$ cat config.mk
export PLATFORM = asap7
export DESIGN_NAME = uart_boot_loader_flat
export DESIGN_NICKNAME = d
export VERILOG_FILES = /design/src/rtl/boot_wr_if.sv /design/src/rtl/uart_boot_loader.sv /design/src/flat_wrapper.sv
export SDC_FILE = /design/constraint.sdc
export NUM_CORES = 1
export LEC_CHECK = 0
export BUFFER_PORTS_ARGS = -buffer_cell BUFx2_ASAP7_75t_R
export CORE_ASPECT_RATIO = 0.7
export CORE_UTILIZATION = 25
export CORNER = WC
export CTS_CLUSTER_SIZE = 8
export DETAILED_ROUTE_END_ITERATION = 10
export GPL_TIMING_DRIVEN = 0
export SETUP_SLACK_MARGIN = 5.0
export SYNTH_ARGS = -nofsm -noshare
export SYNTH_HDL_FRONTEND = slang
export SYNTH_SLANG_ARGS = --single-unit
$ cat constraint.sdc
# times in ps, capacitances in fF
create_clock -name clk -period 820 [get_ports clk]
set_input_delay 123 -clock clk [delete_from_list [all_inputs] [get_ports clk]]
set_output_delay 123 -clock clk [all_outputs]
set_load 1 [all_outputs]
$ cat src/rtl/boot_wr_if.sv
// Boot-write port from the UART image loader into instruction/data memory.
// One byte write per cycle while en is high; there is no backpressure.
interface boot_wr_if;
    logic        en;
    logic [31:0] addr;
    logic [7:0]  data;

    modport master (output en, addr, data);
    modport slave  (input  en, addr, data);
endinterface

$ cat src/rtl/uart_boot_loader.sv
// Loads a framed program image from UART (A5 | addr[4] | len[2] | payload [| csum]) into memory.
// Optional trailing checksum byte enabled by defining BOOT_CHECKSUM_EN.
module uart_boot_loader #(
    parameter int CLKS_PER_BIT = 434,
    parameter int TIMEOUT_CYC  = 1_000_000
) (
    input  logic       clk,
    input  logic       reset,
    input  logic       uart_rx,
    boot_wr_if.master  boot_wr,
    output logic       core_hold,
    output logic       boot_done,
    output logic       boot_err
);

    localparam int CNT_W = $clog2(CLKS_PER_BIT + 1);
    localparam int TMO_W = $clog2(TIMEOUT_CYC + 1);
    localparam logic [CNT_W-1:0] HALF_M1 = CNT_W'(CLKS_PER_BIT / 2 - 1);
    localparam logic [CNT_W-1:0] FULL_M1 = CNT_W'(CLKS_PER_BIT - 1);
    localparam logic [TMO_W-1:0] TMO_M1  = TMO_W'(TIMEOUT_CYC - 1);
    localparam logic [7:0]       SYNC    = 8'hA5;

    localparam logic [1:0] R_IDLE  = 2'd0;
    localparam logic [1:0] R_START = 2'd1;
    localparam logic [1:0] R_DATA  = 2'd2;
    localparam logic [1:0] R_STOP  = 2'd3;

    localparam logic [2:0] F_HUNT = 3'd0;
    localparam logic [2:0] F_ADDR = 3'd1;
    localparam logic [2:0] F_LEN  = 3'd2;
    localparam logic [2:0] F_DATA = 3'd3;
    localparam logic [2:0] F_CSUM = 3'd4;
    localparam logic [2:0] F_DONE = 3'd5;
    localparam logic [2:0] F_ERR  = 3'd6;

`ifdef BOOT_CHECKSUM_EN
    localparam logic [2:0] F_POST = F_CSUM;
`else
    localparam logic [2:0] F_POST = F_DONE;
`endif

    logic             rx_meta, rx_sync, rx_prev;
    logic [1:0]       rx_state;
    logic [CNT_W-1:0] bit_cnt;
    logic [2:0]       bit_idx;
    logic [7:0]       rx_byte;
    logic             rx_valid, rx_ferr;

    logic [2:0]       state;
    logic [1:0]       byte_cnt;
    logic [31:0]      base;
    logic [15:0]      len, idx;
    logic [TMO_W-1:0] tmo_cnt;
    logic             timing;
`ifdef BOOT_CHECKSUM_EN
    logic [7:0]       csum;
`endif

    // NOTE: the synchroniser resets to the idle-high level so leaving reset never looks like a start bit.
    always_ff @(posedge clk or negedge reset) begin
        if (!reset) begin
            rx_meta <= 1'b1;
            rx_sync <= 1'b1;
            rx_prev <= 1'b1;
        end else begin
            rx_meta <= uart_rx;
            rx_sync <= rx_meta;
            rx_prev <= rx_sync;
        end
    end

    // NOTE: state is updated with non-blocking assignments so every flop samples pre-edge values.
    always_ff @(posedge clk or negedge reset) begin
        if (!reset) begin
            rx_state <= R_IDLE;
            bit_cnt  <= '0;
            bit_idx  <= '0;
            rx_byte  <= '0;
            rx_valid <= 1'b0;
            rx_ferr  <= 1'b0;
        end else begin
            rx_valid <= 1'b0;
            rx_ferr  <= 1'b0;
            case (rx_state)
                R_IDLE: if (rx_prev && !rx_sync) begin
                    rx_state <= R_START;
                    bit_cnt  <= '0;
                end
                R_START: if (bit_cnt == HALF_M1) begin
                    bit_cnt  <= '0;
                    bit_idx  <= '0;
                    rx_state <= rx_sync ? R_IDLE : R_DATA;
                end else begin
                    bit_cnt <= bit_cnt + 1'b1;
                end
                R_DATA: if (bit_cnt == FULL_M1) begin
                    bit_cnt <= '0;
                    rx_byte <= {rx_sync, rx_byte[7:1]};
                    if (bit_idx == 3'd7) rx_state <= R_STOP;
                    else                 bit_idx  <= bit_idx + 1'b1;
                end else begin
                    bit_cnt <= bit_cnt + 1'b1;
                end
                R_STOP: if (bit_cnt == FULL_M1) begin
                    bit_cnt  <= '0;
                    rx_state <= R_IDLE;
                    if (rx_sync) rx_valid <= 1'b1;
                    else         rx_ferr  <= 1'b1;
                end else begin
                    bit_cnt <= bit_cnt + 1'b1;
                end
                default: rx_state <= R_IDLE;
            endcase
        end
    end

    assign timing = (state == F_ADDR) || (state == F_LEN) ||
                    (state == F_DATA) || (state == F_CSUM);

    always_ff @(posedge clk or negedge reset) begin
        if (!reset) begin
            state        <= F_HUNT;
            byte_cnt     <= '0;
            base         <= '0;
            len          <= '0;
            idx          <= '0;
            tmo_cnt      <= '0;
            boot_wr.en   <= 1'b0;
            boot_wr.addr <= '0;
            boot_wr.data <= '0;
`ifdef BOOT_CHECKSUM_EN
            csum         <= '0;
`endif
        end else begin
            boot_wr.en <= 1'b0;
            tmo_cnt    <= (timing && !rx_valid) ? tmo_cnt + 1'b1 : '0;
            if (state != F_DONE && rx_ferr) begin
                state <= F_ERR;
            end else if (timing && !rx_valid && tmo_cnt == TMO_M1) begin
                state <= F_ERR;
            end else if (rx_valid) begin
                case (state)
                    F_HUNT, F_ERR: if (rx_byte == SYNC) begin
                        state    <= F_ADDR;
                        byte_cnt <= '0;
                    end
                    F_ADDR: begin
                        base     <= {rx_byte, base[31:8]};
                        byte_cnt <= byte_cnt + 1'b1;
                        if (byte_cnt == 2'd3) begin
                            state    <= F_LEN;
                            byte_cnt <= '0;
                        end
                    end
                    F_LEN: begin
                        len      <= {rx_byte, len[15:8]};
                        byte_cnt <= byte_cnt + 1'b1;
                        if (byte_cnt == 2'd1) begin
                            idx   <= '0;
`ifdef BOOT_CHECKSUM_EN
                            csum  <= '0;
`endif
                            state <= ({rx_byte, len[15:8]} == 16'd0) ? F_POST : F_DATA;
                        end
                    end
                    F_DATA: begin
                        boot_wr.en   <= 1'b1;
                        boot_wr.addr <= base + {16'h0, idx};
                        boot_wr.data <= rx_byte;
                        idx          <= idx + 1'b1;
`ifdef BOOT_CHECKSUM_EN
                        csum         <= csum + rx_byte;
`endif
                        if (idx == len - 16'd1) state <= F_POST;
                    end
`ifdef BOOT_CHECKSUM_EN
                    F_CSUM: state <= (rx_byte == csum) ? F_DONE : F_ERR;
`endif
                    default: ;
                endcase
            end
        end
    end

    // Status decodes straight from the frame state so done/hold change in the same cycle.
    assign boot_done = (state == F_DONE);
    assign core_hold = (state != F_DONE);
    assign boot_err  = (state == F_ERR);

endmodule

$ cat src/flat_wrapper.sv
// flat-port wrapper written by rule: the top's interface ports become plain ports
module uart_boot_loader_flat 
#(
    parameter int CLKS_PER_BIT = 434,
    parameter int TIMEOUT_CYC  = 1_000_000
)
  (clk, reset, uart_rx, core_hold, boot_done, boot_err, boot_wr_en, boot_wr_addr, boot_wr_data);
  boot_wr_if boot_wr_i ();
  input  logic clk;
  input  logic reset;
  input  logic uart_rx;
  output logic core_hold;
  output logic boot_done;
  output logic boot_err;
  output wire logic [$bits(boot_wr_i.en)-1:0] boot_wr_en;
  output wire logic [$bits(boot_wr_i.addr)-1:0] boot_wr_addr;
  output wire logic [$bits(boot_wr_i.data)-1:0] boot_wr_data;
  assign boot_wr_en = boot_wr_i.en;
  assign boot_wr_addr = boot_wr_i.addr;
  assign boot_wr_data = boot_wr_i.data;
  uart_boot_loader #(.CLKS_PER_BIT(CLKS_PER_BIT), .TIMEOUT_CYC(TIMEOUT_CYC)) u_core (.clk(clk), .reset(reset), .uart_rx(uart_rx), .boot_wr(boot_wr_i), .core_hold(core_hold), .boot_done(boot_done), .boot_err(boot_err));
endmodule
==> summary.txt, run 1 <==
Yosys
  – Post-synth ARST share: 100%
  – Post-Syn Area: 133 sq um
  – Post-synth top area cell: DFFASRHQNx1
  – Syn_area_per_cell: 0.145 sq um
  – Ranking of synthesized cells by area: DFFASRHQNx1 (45%), NAND2x1 (5.0%), XNOR2x2 (4.8%)
  – Seq cells post-synth: 157
  – Ys flop type: DFFASRHQNx1
  – Count of different cell masters after synthesis: 40
  – Post-synth top area share: 44.6%
  – Synth Instances: 920
  – YS warnings: 1
  – Register area share after synthesis: 44.6%

Timing
  – Final Hold Viols: 0
  – Final slew viol count: 0
  – Endpoints failing setup: 0
  – RSZ-0062 raised after global routing: no
  – Setup_tns: 0 ps
  – Fmax: 1350 MHz
  – Tmin final: 743 ps
  – Slew HR: 48.0%
  – Worst-margin pin slew: 166 ps
  – Final cycle utilization of the critical path: 90.6%
  – Worst Clk Skew: 12.9 ps

Job
  – Maxcap violations: 0

Placement
  – Placed Cells: 1302
  – Port-buffer cells: 46
  – Placer Congestion: 0.558
  – Final HPWL DP: 2050 microns

Power and ir drop
  – Logic gate share of total power: 8.5%
  – Clock network power share: 60.8%
  – Internal: 0.000244 W
  – Sw Ratio: 29.4%
  – Switch Pwr: 0.000102 W
  – Register share of total power: 30.7%
  – LEAKAGE: 1980 nW
  – Pwr Density: 2210 mW/mm^2
  – Maximum vdd drop: 1.43 mV

Clock network
  – # H-tree levels: 4
  – Total CTS buffers: 17
  – Root buf cell: BUFx8
  – Clk Latency, worst-skew pair: 118 ps
  – CTS tree: done
  – Clock Path Buffers: 2
  – CTS clk-pin slew, worst paths: 20 ps
  – Hold buffers post-CTS: 0
  – TritonCTS sink count: 157
  – PostCTS Resize Cnt: 0
  – Post-CTS Setup Inserts: 0

Worst setup path
  – FF-to-FF End: u_core.boot_wr.addr[28]
  – CP max FO: 10
  – Worst setup EP type: flop
  – R2R Setup Slk: 77 ps
  – Crit path launch type: flop
  – End point of the critical path: u_core.boot_wr.addr[28]
  – Setup crit start: u_core.idx[1]
  – Max stage delay on crit path: 85 ps
  – Worst R2R Start: u_core.idx[1]
  – Data required, critical path: 900 ps
  – Critical-path cell list: BUFx2 > INVx1 > FAx1 > MAJx2 > MAJx2 > OA211x2 > OA211x2 > BUFx2 > OR3x1 > OR3x1 > XOR2x2 > OA21x2
  – Worst R2R Path Depth: 12
  – Critical path class: flop to flop
  – CP max-delay cell: DFFASRHQNx1
  – Data arrival time of the critical path: 823 ps

Floorplan
  – IO Pins: 47
  – FP Rows: 71
  – Core area: 528 sq um
  – Initial core utilization: 25.3%
  – Die footprint: 631 sq um
  – Die Span Y: 21.3 microns
  – Die Wd: 29.6 microns

Routing
  – First-pass DRT Iterations: 4
  – WL M2: 1310 microns
  – Top layer in use: M5
  – Routed WL: 2750 microns
  – WL/cell: 2.06 microns
  – Vias: 9187
  – DR WL M3: 1180 microns
  – Drc violations: 0
  – Final ANT Viol Nets: 0
  – 1st-iter DRT viols: 241
  – Via-to-Cell Ratio: 6.89
  – M4 WL post-DR: 227 microns

Final layout
  – Util after Layout: 29.7%
  – Layout cell share with drive strength beyond 1: 33.6%
  – N_diodes: 0
  – Net count, final: 1147
  – Fill cells: 2313
  – Finished Layout Cells: 1334
  – Area grow syn2layout: 17.7%

Min path
  – Worst hold path class: input port to asynchronous set/reset pin

Global route
  – Vias in the first global route: 8196
  – Total gr overflow: 0
  – First-pass GRT wire length: 4340 microns
  – Total GRT Usage: 5.37%
  – Largest net degree at the start of global routing: 69

Run status
  – Status: complete, no violations
==> kinds of logic (layout without fill, tap and decap cells) <==
family	after synthesis	after routing	synth area share (%)
xor+xnor	69	69	8.31
simple gates	345	345	23.9
compound gates	192	192	16.1
fa+ha+maj	11	11	1.14
other cells	1	157	0.0328
flops	157	157	44.6
buf+inv	145	225	5.91
==> routing by layer <==
| metal | global-route usage, % | up-vias |
|---|---|---|
| M4 | 1.54 | 50 |
| M7 | 0 | - |
| M2 | 15.1 | 5311 |
| M3 | 9.08 | 441 |
| M6 | 0 | 0 |
| M5 | 0.840 | 0 |
| M1 | - | 3385 |
==> how the worst min path moves through the flow <==
stage              startpoint                      to
2_1_floorplan  u_core.rx_meta          u_core.rx_sync
3_3_place_gp   u_core.rx_meta          u_core.rx_sync
6_report                reset  u_core.boot_wr.data[6]
4_1_cts                 reset  u_core.boot_wr.data[6]
5_1_grt                 reset  u_core.boot_wr.data[6]
3_5_place_dp   u_core.rx_meta          u_core.rx_sync
==> Yosys cell counts, types with 2 or more instances <==
| library cell | instances |
|---|---|
| OAI22x1 | 4 |
| XNOR2x2 | 40 |
| OA21x2 | 53 |
| OR4x1 | 18 |
| NAND2x1 | 76 |
| AND2x2 | 70 |
| OR2x2 | 27 |
| AND4x1 | 13 |
| OR4x2 | 3 |
| OR5x1 | 7 |
| XOR2x2 | 28 |
| OR2x4 | 2 |
| AO22x1 | 2 |
| NAND3x1 | 3 |
| BUFx2 | 53 |
| OA211x2 | 13 |
| AOI211x1 | 4 |
| INVx1 | 92 |
| OAI21x1 | 21 |
| OA22x2 | 4 |
| OR3x1 | 37 |
| AO221x1 | 6 |
| AND3x1 | 51 |
| AOI21x1 | 47 |
| MAJx2 | 10 |
| NOR2x1 | 20 |
| AND5x1 | 14 |
| DFFASRHQNx1 | 157 |
| AO21x1 | 34 |
==> final cells by class <==
| class | count | area (sq um) | area share [%] |
|---|---|---|---|
| flip-flops and latches | 157 | 59.5 | 37.9 |
| inverters | 92 | 4.02 | 2.56 |
| clock inverters | 10 | 1.15 | 0.734 |
| well taps | 178 | 5.19 | 3.31 |
| plain buffers | 53 | 3.86 | 2.46 |
| clock buffers | 22 | 6.14 | 3.91 |
| tie cells | 157 | 6.87 | 4.37 |
| repair buffers | 48 | 4.33 | 2.76 |
| multi-input cells | 617 | 65.9 | 42.0 |
==> critical path, delay by kind of cell (launching register included) <==
family	cells	cell delay (ps)
XOR/XNOR	1	61
adder cells (fa/ha/maj)	3	148
flip-flops	1	85
AO/OA/AOI/OAI	3	144
AND/OR/NAND/NOR	2	120
buffers and inverters	3	143
==> layout by cell type (no fill, tap or decap), drive strengths merged, types with 34 or more instances in the layout <==
cell type  instances
AOI21             47
NAND2             76
OR3               37
XNOR2             41
BUF              123
AND2              71
AND3              51
INV              101
TIEHI            157
OA21              53
AO21              34
DFFASRHQN        157
==> metrics by stage <==
stage / hold slack [ps] / worst slack, ps / total power, W / cell area [sq um]
detailed placement: 69.1 / 89.8 / 0.000139 / 150
finish: 7.41 / 76.7 / 0.000348 / 157
global placement: 71.3 / 43.6 / 0.000137 / 149
CTS: 7.97 / 80.6 / 0.000351 / 157
global route: 3.20 / 57.7 / 0.000360 / 157
floorplan: 67.2 / 143 / 0.000131 / 140
==> power by group through the flow <==
stage | logic [W] | clock network [W] | registers, W
after floorplan | 0.0000231 | 0 | 0.000108
after global placement | 0.0000283 | 0 | 0.000109
after detailed placement | 0.0000297 | 0 | 0.000109
after CTS | 0.0000297 | 0.000214 | 0.000107
after global routing | 0.0000318 | 0.000222 | 0.000107
final | 0.0000297 | 0.000211 | 0.000107
==> state kept, by name, indices dropped and copies added (netlist names), 2 cells and up <==
name	count
u_core.rx_byte	8
u_core.base	32
u_core.len	16
u_core.boot_wr.addr	32
u_core.byte_cnt	2
u_core.idx	16
u_core.bit_cnt	9
u_core.rx_state	2
u_core.bit_idx	3
u_core.state	3
u_core.boot_wr.data	8
u_core.tmo_cnt	20
No activity file was read; power rests on OpenSTA's default activity.
==> inputs of run 2 (changes only) <==
--- a/config.mk
+++ b/config.mk
@@ -12,6 +12,7 @@
 export CTS_CLUSTER_SIZE = 8
 export DETAILED_ROUTE_END_ITERATION = 10
 export GPL_TIMING_DRIVEN = 0
+export RECOVER_POWER = 25
 export SETUP_SLACK_MARGIN = 5.0
 export SYNTH_ARGS = -nofsm -noshare
 export SYNTH_HDL_FRONTEND = slang
==> summary.txt, run 2 (same netlist as run 1, synthesis figures left out) <==
Placement
  – Pre-CTS setup slack: 89.8 ps (unchanged)
  – Port-buffer cells: 46 (unchanged)
  – Final HPWL DP: 2050 microns (unchanged)
  – Placer Congestion: 0.558 (unchanged)
  – Area after DPL: 150 sq um (unchanged)

Global route
  – GRT busiest layer: M2
  – GR Layer Usage M4: 1.54% (unchanged)
  – Total gr overflow: 0 (unchanged)
  – M2 Track Usage GR: 15.1% (unchanged)
  – Vias in the first global route: 8196 (unchanged)
  – Grt M3 use: 9.08% (unchanged)
  – Total GRT Usage: 5.37% (unchanged)
  – Largest net degree at the start of global routing: 69 (unchanged)
  – First-pass GRT wire length: 4340 microns (unchanged)

Floorplan
  – Die Span Y: 21.3 microns (unchanged)
  – Die footprint: 631 sq um (unchanged)
  – Initial core utilization: 25.3% (unchanged)
  – Core area: 528 sq um (unchanged)
  – Die Wd: 29.6 microns (unchanged)
  – FP Rows: 71 (unchanged)
  – IO Pins: 47 (unchanged)

Timing
  – Final Hold Viols: 0 (unchanged)
  – RSZ-0062 raised after global routing: no
  – Final slew viol count: 66 (+66)
  – Fin Hold WS: 8.93 ps (+1.52 ps)
  – Fmax: 1350 MHz (about the same)
  – Setup_tns: 0 ps (unchanged)
  – Worst Clk Skew: 12.9 ps (+0.0243 ps)
  – Slew HR: -49.6% (-98 points)
  – Final cycle utilization of the critical path: 90.6% (about the same)
  – Tmin final: 743 ps (-0.175 ps)
  – Endpoints failing setup: 0 (unchanged)
  – Setup slack after layout: 76.9 ps (+0.175 ps)
  – Worst-margin pin slew: 479 ps (+312 ps)

Routing
  – DR WL M3: 1180 microns (about the same)
  – Drc violations: 0 (unchanged)
  – M4 WL post-DR: 226 microns (-0.44%)
  – Via-to-Cell Ratio: 6.88 (about the same)
  – 1st-iter DRT viols: 261 (+8.3%)
  – First-pass DRT Iterations: 3 (-1)
  – Routed WL: 2750 microns (-0.29%)
  – Vias: 9183 (-0.044%)
  – Final ANT Viol Nets: 0 (unchanged)
  – WL M2: 1310 microns (-0.30%)
  – WL/cell: 2.06 microns (-0.29%)

Run status
  – Status: finished, violations left
  – Violated checks: slew limit

Worst setup path
  – CP max-delay cell: DFFASRHQNx1
  – Crit path launch type: flop
  – Critical-path cell list: BUFx2 > INVx1 > FAx1 > MAJx2 > MAJx2 > OA211x2 > OA211x2 > BUFx2 > OR3x1 > OR3x1 > XOR2x2 > OA21x2
  – Data required, critical path: 900 ps (about the same)
  – R2R Setup Slk: 77 ps (about the same)
  – Critical path class: flop to flop
  – Worst setup EP type: flop
  – Data arrival time of the critical path: 823 ps (about the same)
  – CP max FO: 10 (unchanged)
  – Max stage delay on crit path: 85 ps (about the same)

Clock network
  – Clock Path Buffers: 2 (unchanged)
  – Total CTS buffers: 17 (unchanged)
  – # H-tree levels: 4 (unchanged)
  – CTS tree: done
  – PostCTS Resize Cnt: 0 (unchanged)
  – Post-CTS Setup Inserts: 0 (unchanged)
  – Hold buffers post-CTS: 0 (unchanged)
  – TritonCTS sink count: 157 (unchanged)
  – CTS clk-pin slew, worst paths: 21 ps (about the same)
  – Root buf cell: BUFx8
  – Clk Latency, worst-skew pair: 118 ps (about the same)

Final layout
  – Design area: 157 sq um (-0.30%)
  – Area grow syn2layout: 17.4%
  – Net count, final: 1147 (unchanged)
  – Largest regs: u_core.base: 32 flops, u_core.boot_wr.addr: 32 flops, u_core.tmo_cnt: 20 flops
  – Layout cell share with drive strength beyond 1: 33.6% (unchanged)
  – Commonest cells after routing, fill and taps aside: DFFASRHQNx1 (157), TIEHIx1 (157), BUFx2 (101)
  – Area of the multi-input gates: 65.9 sq um (unchanged)
  – Fill cells: 2317 (+0.17%)
  – N_diodes: 0 (unchanged)
  – Register area: 59.5 sq um (unchanged)

Power and ir drop
  – Register share of total power: 30.7% (about the same)
  – Sw Ratio: 29.4% (about the same)
  – LEAKAGE: 1960 nW (-0.57%)
  – Switch Pwr: 0.000102 W (about the same)
  – Logic gate share of total power: 8.4% (about the same)
  – Internal: 0.000243 W (-0.22%)
  – Clock network power share: 60.9% (about the same)
  – Maximum vdd drop: 1.39 mV (-2.6%)
  – Pwr Density: 2220 mW/mm^2 (+0.12%)
  – Overall Power: 0.000347 W (-0.18%)

Job
  – Maxcap violations: 0 (unchanged)

Min path
  – Worst hold path class: input port to flop
[run 2: changes by cell type in the layout (fill, tap and decap cells not counted)]
cell    delta
BUFx8      -1
BUFx2      +2
BUFx24     -1
[run 2: stage by stage]
stage / std cells / util [%]
6_report: 1334 / 29.7
5_1_grt: 1334 / 29.7
3_3_place_gp: 1300 / 28.2
4_1_cts: 1334 / 29.7
2_1_floorplan: 1076 / -
3_5_place_dp: 1302 / 28.4
[run 2: critical path: cells and delay by family, from the launching register on]
kind,cells,cell delay (ps)
buffers and inverters,3,143
and+or+nand+nor,2,120
AOI/OAI and AO/OA,3,144
adders and majority gates,3,148
DFF,1,85
xor gates and xnor gates,1,61
[run 2: layout make-up]
type | count | area share [%]
Sequential cell | 157 | 38.0
Inverter | 92 | 2.57
Clock buffer | 22 | 3.92
Timing Repair Buffer | 48 | 2.47
Buffer | 53 | 2.47
Clock inverter | 10 | 0.736
Tie cell | 157 | 4.39
Multi-Input combinational cell | 617 | 42.1
Tap cell | 178 | 3.32
[run 2: worst paths after layout]
path | start | end | cells after the start
worst max-delay path | u_core.idx[1] | u_core.boot_wr.addr[28] | 12
worst min-delay path | uart_rx | u_core.rx_meta | 1
worst max register to register | u_core.idx[1] | u_core.boot_wr.addr[28] | 12
worst min register to register | u_core.rx_meta | u_core.rx_sync | 1
max in group asynchronous | reset | u_core.boot_wr.addr[10] | 3
min in group asynchronous | reset | u_core.boot_wr.data[6] | 1
[run 2: power by group through the flow]
stage	clock (W)	sequential, W	combinational, W
finish	0.000211	0.000107	0.0000291
global route	0.000222	0.000107	0.0000313
CTS	0.000214	0.000107	0.0000297
detailed placement	0	0.000109	0.0000297
global placement	0	0.000109	0.0000283
floorplan	0	0.000108	0.0000231
[run 2: routing by layer]
metal	share of wire, %	up-vias
M1	-	3385
M2	48	5308
M3	43	441
M4	8.2	49
M5	1.2	0
M6	0	0
M7	0	-
==> inputs of run 3 (changes only) <==
--- a/config.mk
+++ b/config.mk
@@ -11,9 +11,10 @@
 export CORNER = WC
 export CTS_CLUSTER_SIZE = 8
 export DETAILED_ROUTE_END_ITERATION = 10
-export GPL_TIMING_DRIVEN = 0
+export GPL_TIMING_DRIVEN = 1
 export RECOVER_POWER = 25
 export SETUP_SLACK_MARGIN = 5.0
+export SKIP_LAST_GASP = 1
 export SYNTH_ARGS = -nofsm -noshare
 export SYNTH_HDL_FRONTEND = slang
 export SYNTH_SLANG_ARGS = --single-unit
==> summary.txt, run 3 (same netlist as run 1, synthesis figures left out) <==
Global route
  – Total gr overflow: 0 (unchanged)
  – Grt M3 use: 8.81% (-0.27 points)
  – M2 Track Usage GR: 14.0% (-1.0 points)
  – GR Layer Usage M4: 1.51% (-0.031 points)
  – GRT busiest layer: M2
  – Largest net degree at the start of global routing: 68 (-1.4%)
  – Vias in the first global route: 7845 (-4.3%)
  – Total GRT Usage: 5.14% (-0.24 points)
  – First-pass GRT wire length: 4190 microns (-3.4%)

Routing
  – DR WL M3: 1150 microns (-2.8%)
  – Routed WL: 2610 microns (-5.0%)
  – WL M2: 1230 microns (-6.3%)
  – Drc violations: 0 (unchanged)
  – Final ANT Viol Nets: 0 (unchanged)
  – Via-to-Cell Ratio: 6.88 (about the same)
  – Vias: 8865 (-3.5%)
  – 1st-iter DRT viols: 234 (-10%)
  – M4 WL post-DR: 198 microns (-12%)
  – WL/cell: 2.03 microns (-1.6%)
  – First-pass DRT Iterations: 4 (+1)

Timing
  – Worst Clk Skew: 21.3 ps (+8.39 ps)
  – Final cycle utilization of the critical path: 87.6% (-3.0 points)
  – Tmin final: 719 ps (-24.6 ps)
  – Setup_tns: 0 ps (unchanged)
  – Final Hold Viols: 0 (unchanged)
  – Fmax: 1390 MHz (+3.4%)
  – Fin Hold WS: 26.4 ps (+17.5 ps)
  – Worst-margin pin slew: 478 ps (-0.266 ps)
  – Final slew viol count: 121 (+83%)
  – Endpoints failing setup: 0 (unchanged)
  – Slew HR: -49.5% (+0.083 points)
  – RSZ-0062 raised after global routing: no

Worst setup path
  – Buffer and inverter count on the worst path: 1 (-2)
  – Largest delay contributor family on the critical path: compound AO/OA/AOI/OAI gates
  – Crit path launch type: flop
  – Worst R2R Path Depth: 10 (-2)
  – Data required, critical path: 904 ps (+4 ps)
  – Worst setup EP type: flop
  – CP Depth: 10 (-2)
  – Max stage delay on crit path: 130 ps (+45 ps)
  – CP max-delay cell: DFFASRHQNx1
  – Critical path class: flop to flop
  – Data arrival time of the critical path: 802 ps (-21 ps)
  – CP max FO: 10 (unchanged)
  – Critical-path cell list: INVx1 > FAx1 > MAJx2 > MAJx2 > OA211x2 > OA211x2 > OR3x1 > OR3x1 > XOR2x2 > OA21x2

Final layout
  – Layout cell share with drive strength beyond 1: 30.9% (-2.7 points)
  – Commonest cells after routing, fill and taps aside: DFFASRHQNx1 (157), TIEHIx1 (157), INVx1 (91)
  – Area grow syn2layout: 15.1%
  – N_diodes: 0 (unchanged)
  – Fill cells: 2270 (-2.0%)
  – Finished Layout Cells: 1288 (-3.4%)
  – Util after Layout: 29.1% (-0.56 points)
  – Area of the multi-input gates: 65.9 sq um (unchanged)
  – Net count, final: 1101 (-4.0%)
  – Largest regs: u_core.base: 32 flops, u_core.boot_wr.addr: 32 flops, u_core.tmo_cnt: 20 flops
  – Register area: 59.5 sq um (unchanged)

Placement
  – Placer Congestion: 0.552 (-1.1%)
  – Final HPWL DP: 1880 microns (-8.3%)
  – Placed Cells: 1255 (-3.6%)
  – Port-buffer cells: 46 (unchanged)

Floorplan
  – Die footprint: 631 sq um (unchanged)
  – FP Rows: 71 (unchanged)
  – Die Wd: 29.6 microns (unchanged)
  – IO Pins: 47 (unchanged)
  – Core area: 528 sq um (unchanged)
  – Initial core utilization: 25.3% (unchanged)
  – Die Span Y: 21.3 microns (unchanged)

Min path
  – Hold depth: 2 (+1)
  – Worst hold path class: input port to flop

Clock network
  – Total CTS buffers: 17 (unchanged)
  – PostCTS Resize Cnt: 0 (unchanged)
  – TritonCTS sink count: 157 (unchanged)
  – # H-tree levels: 4 (unchanged)
  – CTS clk-pin slew, worst paths: 20 ps (about the same)
  – Clock Path Buffers: 2 (unchanged)
  – Clk Latency, worst-skew pair: 126 ps (+8 ps)
  – CTS tree: done
  – Root buf cell: BUFx8

Power and ir drop
  – LEAKAGE: 1890 nW (-3.8%)
  – Maximum vdd drop: 1.22 mV (-13%)
  – Pwr Density: 2320 mW/mm^2 (+4.7%)
  – Overall Power: 0.000357 W (+2.8%)

Job
  – Maxcap violations: 0 (unchanged)

Run status
  – Violated checks: slew limit
  – Status: finished, violations left
[run 3: changes by cell type in the layout (fill, tap and decap cells not counted), sizes merged]
| cell | change |
|---|---|
| BUF | -43 |
| CKINVDC | +1 |
| INV | -4 |
[run 3: what timing repair did]
item | in CTS | in global routing
setup buffers | 0 | 0
endpoints found under the setup margin | 0 | 0
hold buffers | 0 | 1
endpoints found under the hold margin | 0 | 1
[run 3: layer usage]
metal	up-vias	part of all wire, %
M4	55	7.6
M6	0	0
M1	3294	-
M3	419	44
M2	5097	47
M7	-	0
M5	0	1.5
[run 3: worst paths after layout]
path / startpoint / endpoint / slack [ps]
max in group asynchronous: reset / u_core.idx[5] / 360
min in group asynchronous: reset / u_core.boot_wr.data[4] / 72
min: uart_rx / u_core.rx_meta / 26
min reg2reg: u_core.rx_meta / u_core.rx_sync / 71
max: u_core.idx[1] / u_core.boot_wr.addr[28] / 101
max reg2reg: u_core.idx[1] / u_core.boot_wr.addr[28] / 101
[run 3: power by group]
group / leakage, nW / switching (W) / total, W / internal, W
sequential: 285 / 0.00000368 / 0.000107 / 0.000103
combinational: 1450 / 0.0000171 / 0.0000277 / 0.00000917
clock: 158 / 0.0000808 / 0.000222 / 0.000141
total: 1890 / 0.000102 / 0.000357 / 0.000253
[run 3: area by class of cell]
type	instances	area share [%]
multi-input combinational	617	42.9
sequential	157	38.8
tie	157	4.47
clock buffer	25	4.40
tap	178	3.38
timing repair buffer	55	2.67
inverter	92	2.64
clock inverter	7	0.759
[run 3: stage by stage]
step           area [sq um]  setup slack (ps)
2_1_floorplan           140               143
3_3_place_gp            146               120
3_5_place_dp            146               109
4_1_cts                 154               104
5_1_grt                 154              86.0
6_report                154               101
[run 3: worst reg2reg max path: cells and delay by family (launching register included)]
kind	cells	stage delay, ps
xor gates and xnor gates	1	55
AOI/OAI and AO/OA	3	170
adders and majority gates	3	151
buffers and inverters	1	56
DFF	1	130
and+or+nand+nor	2	128
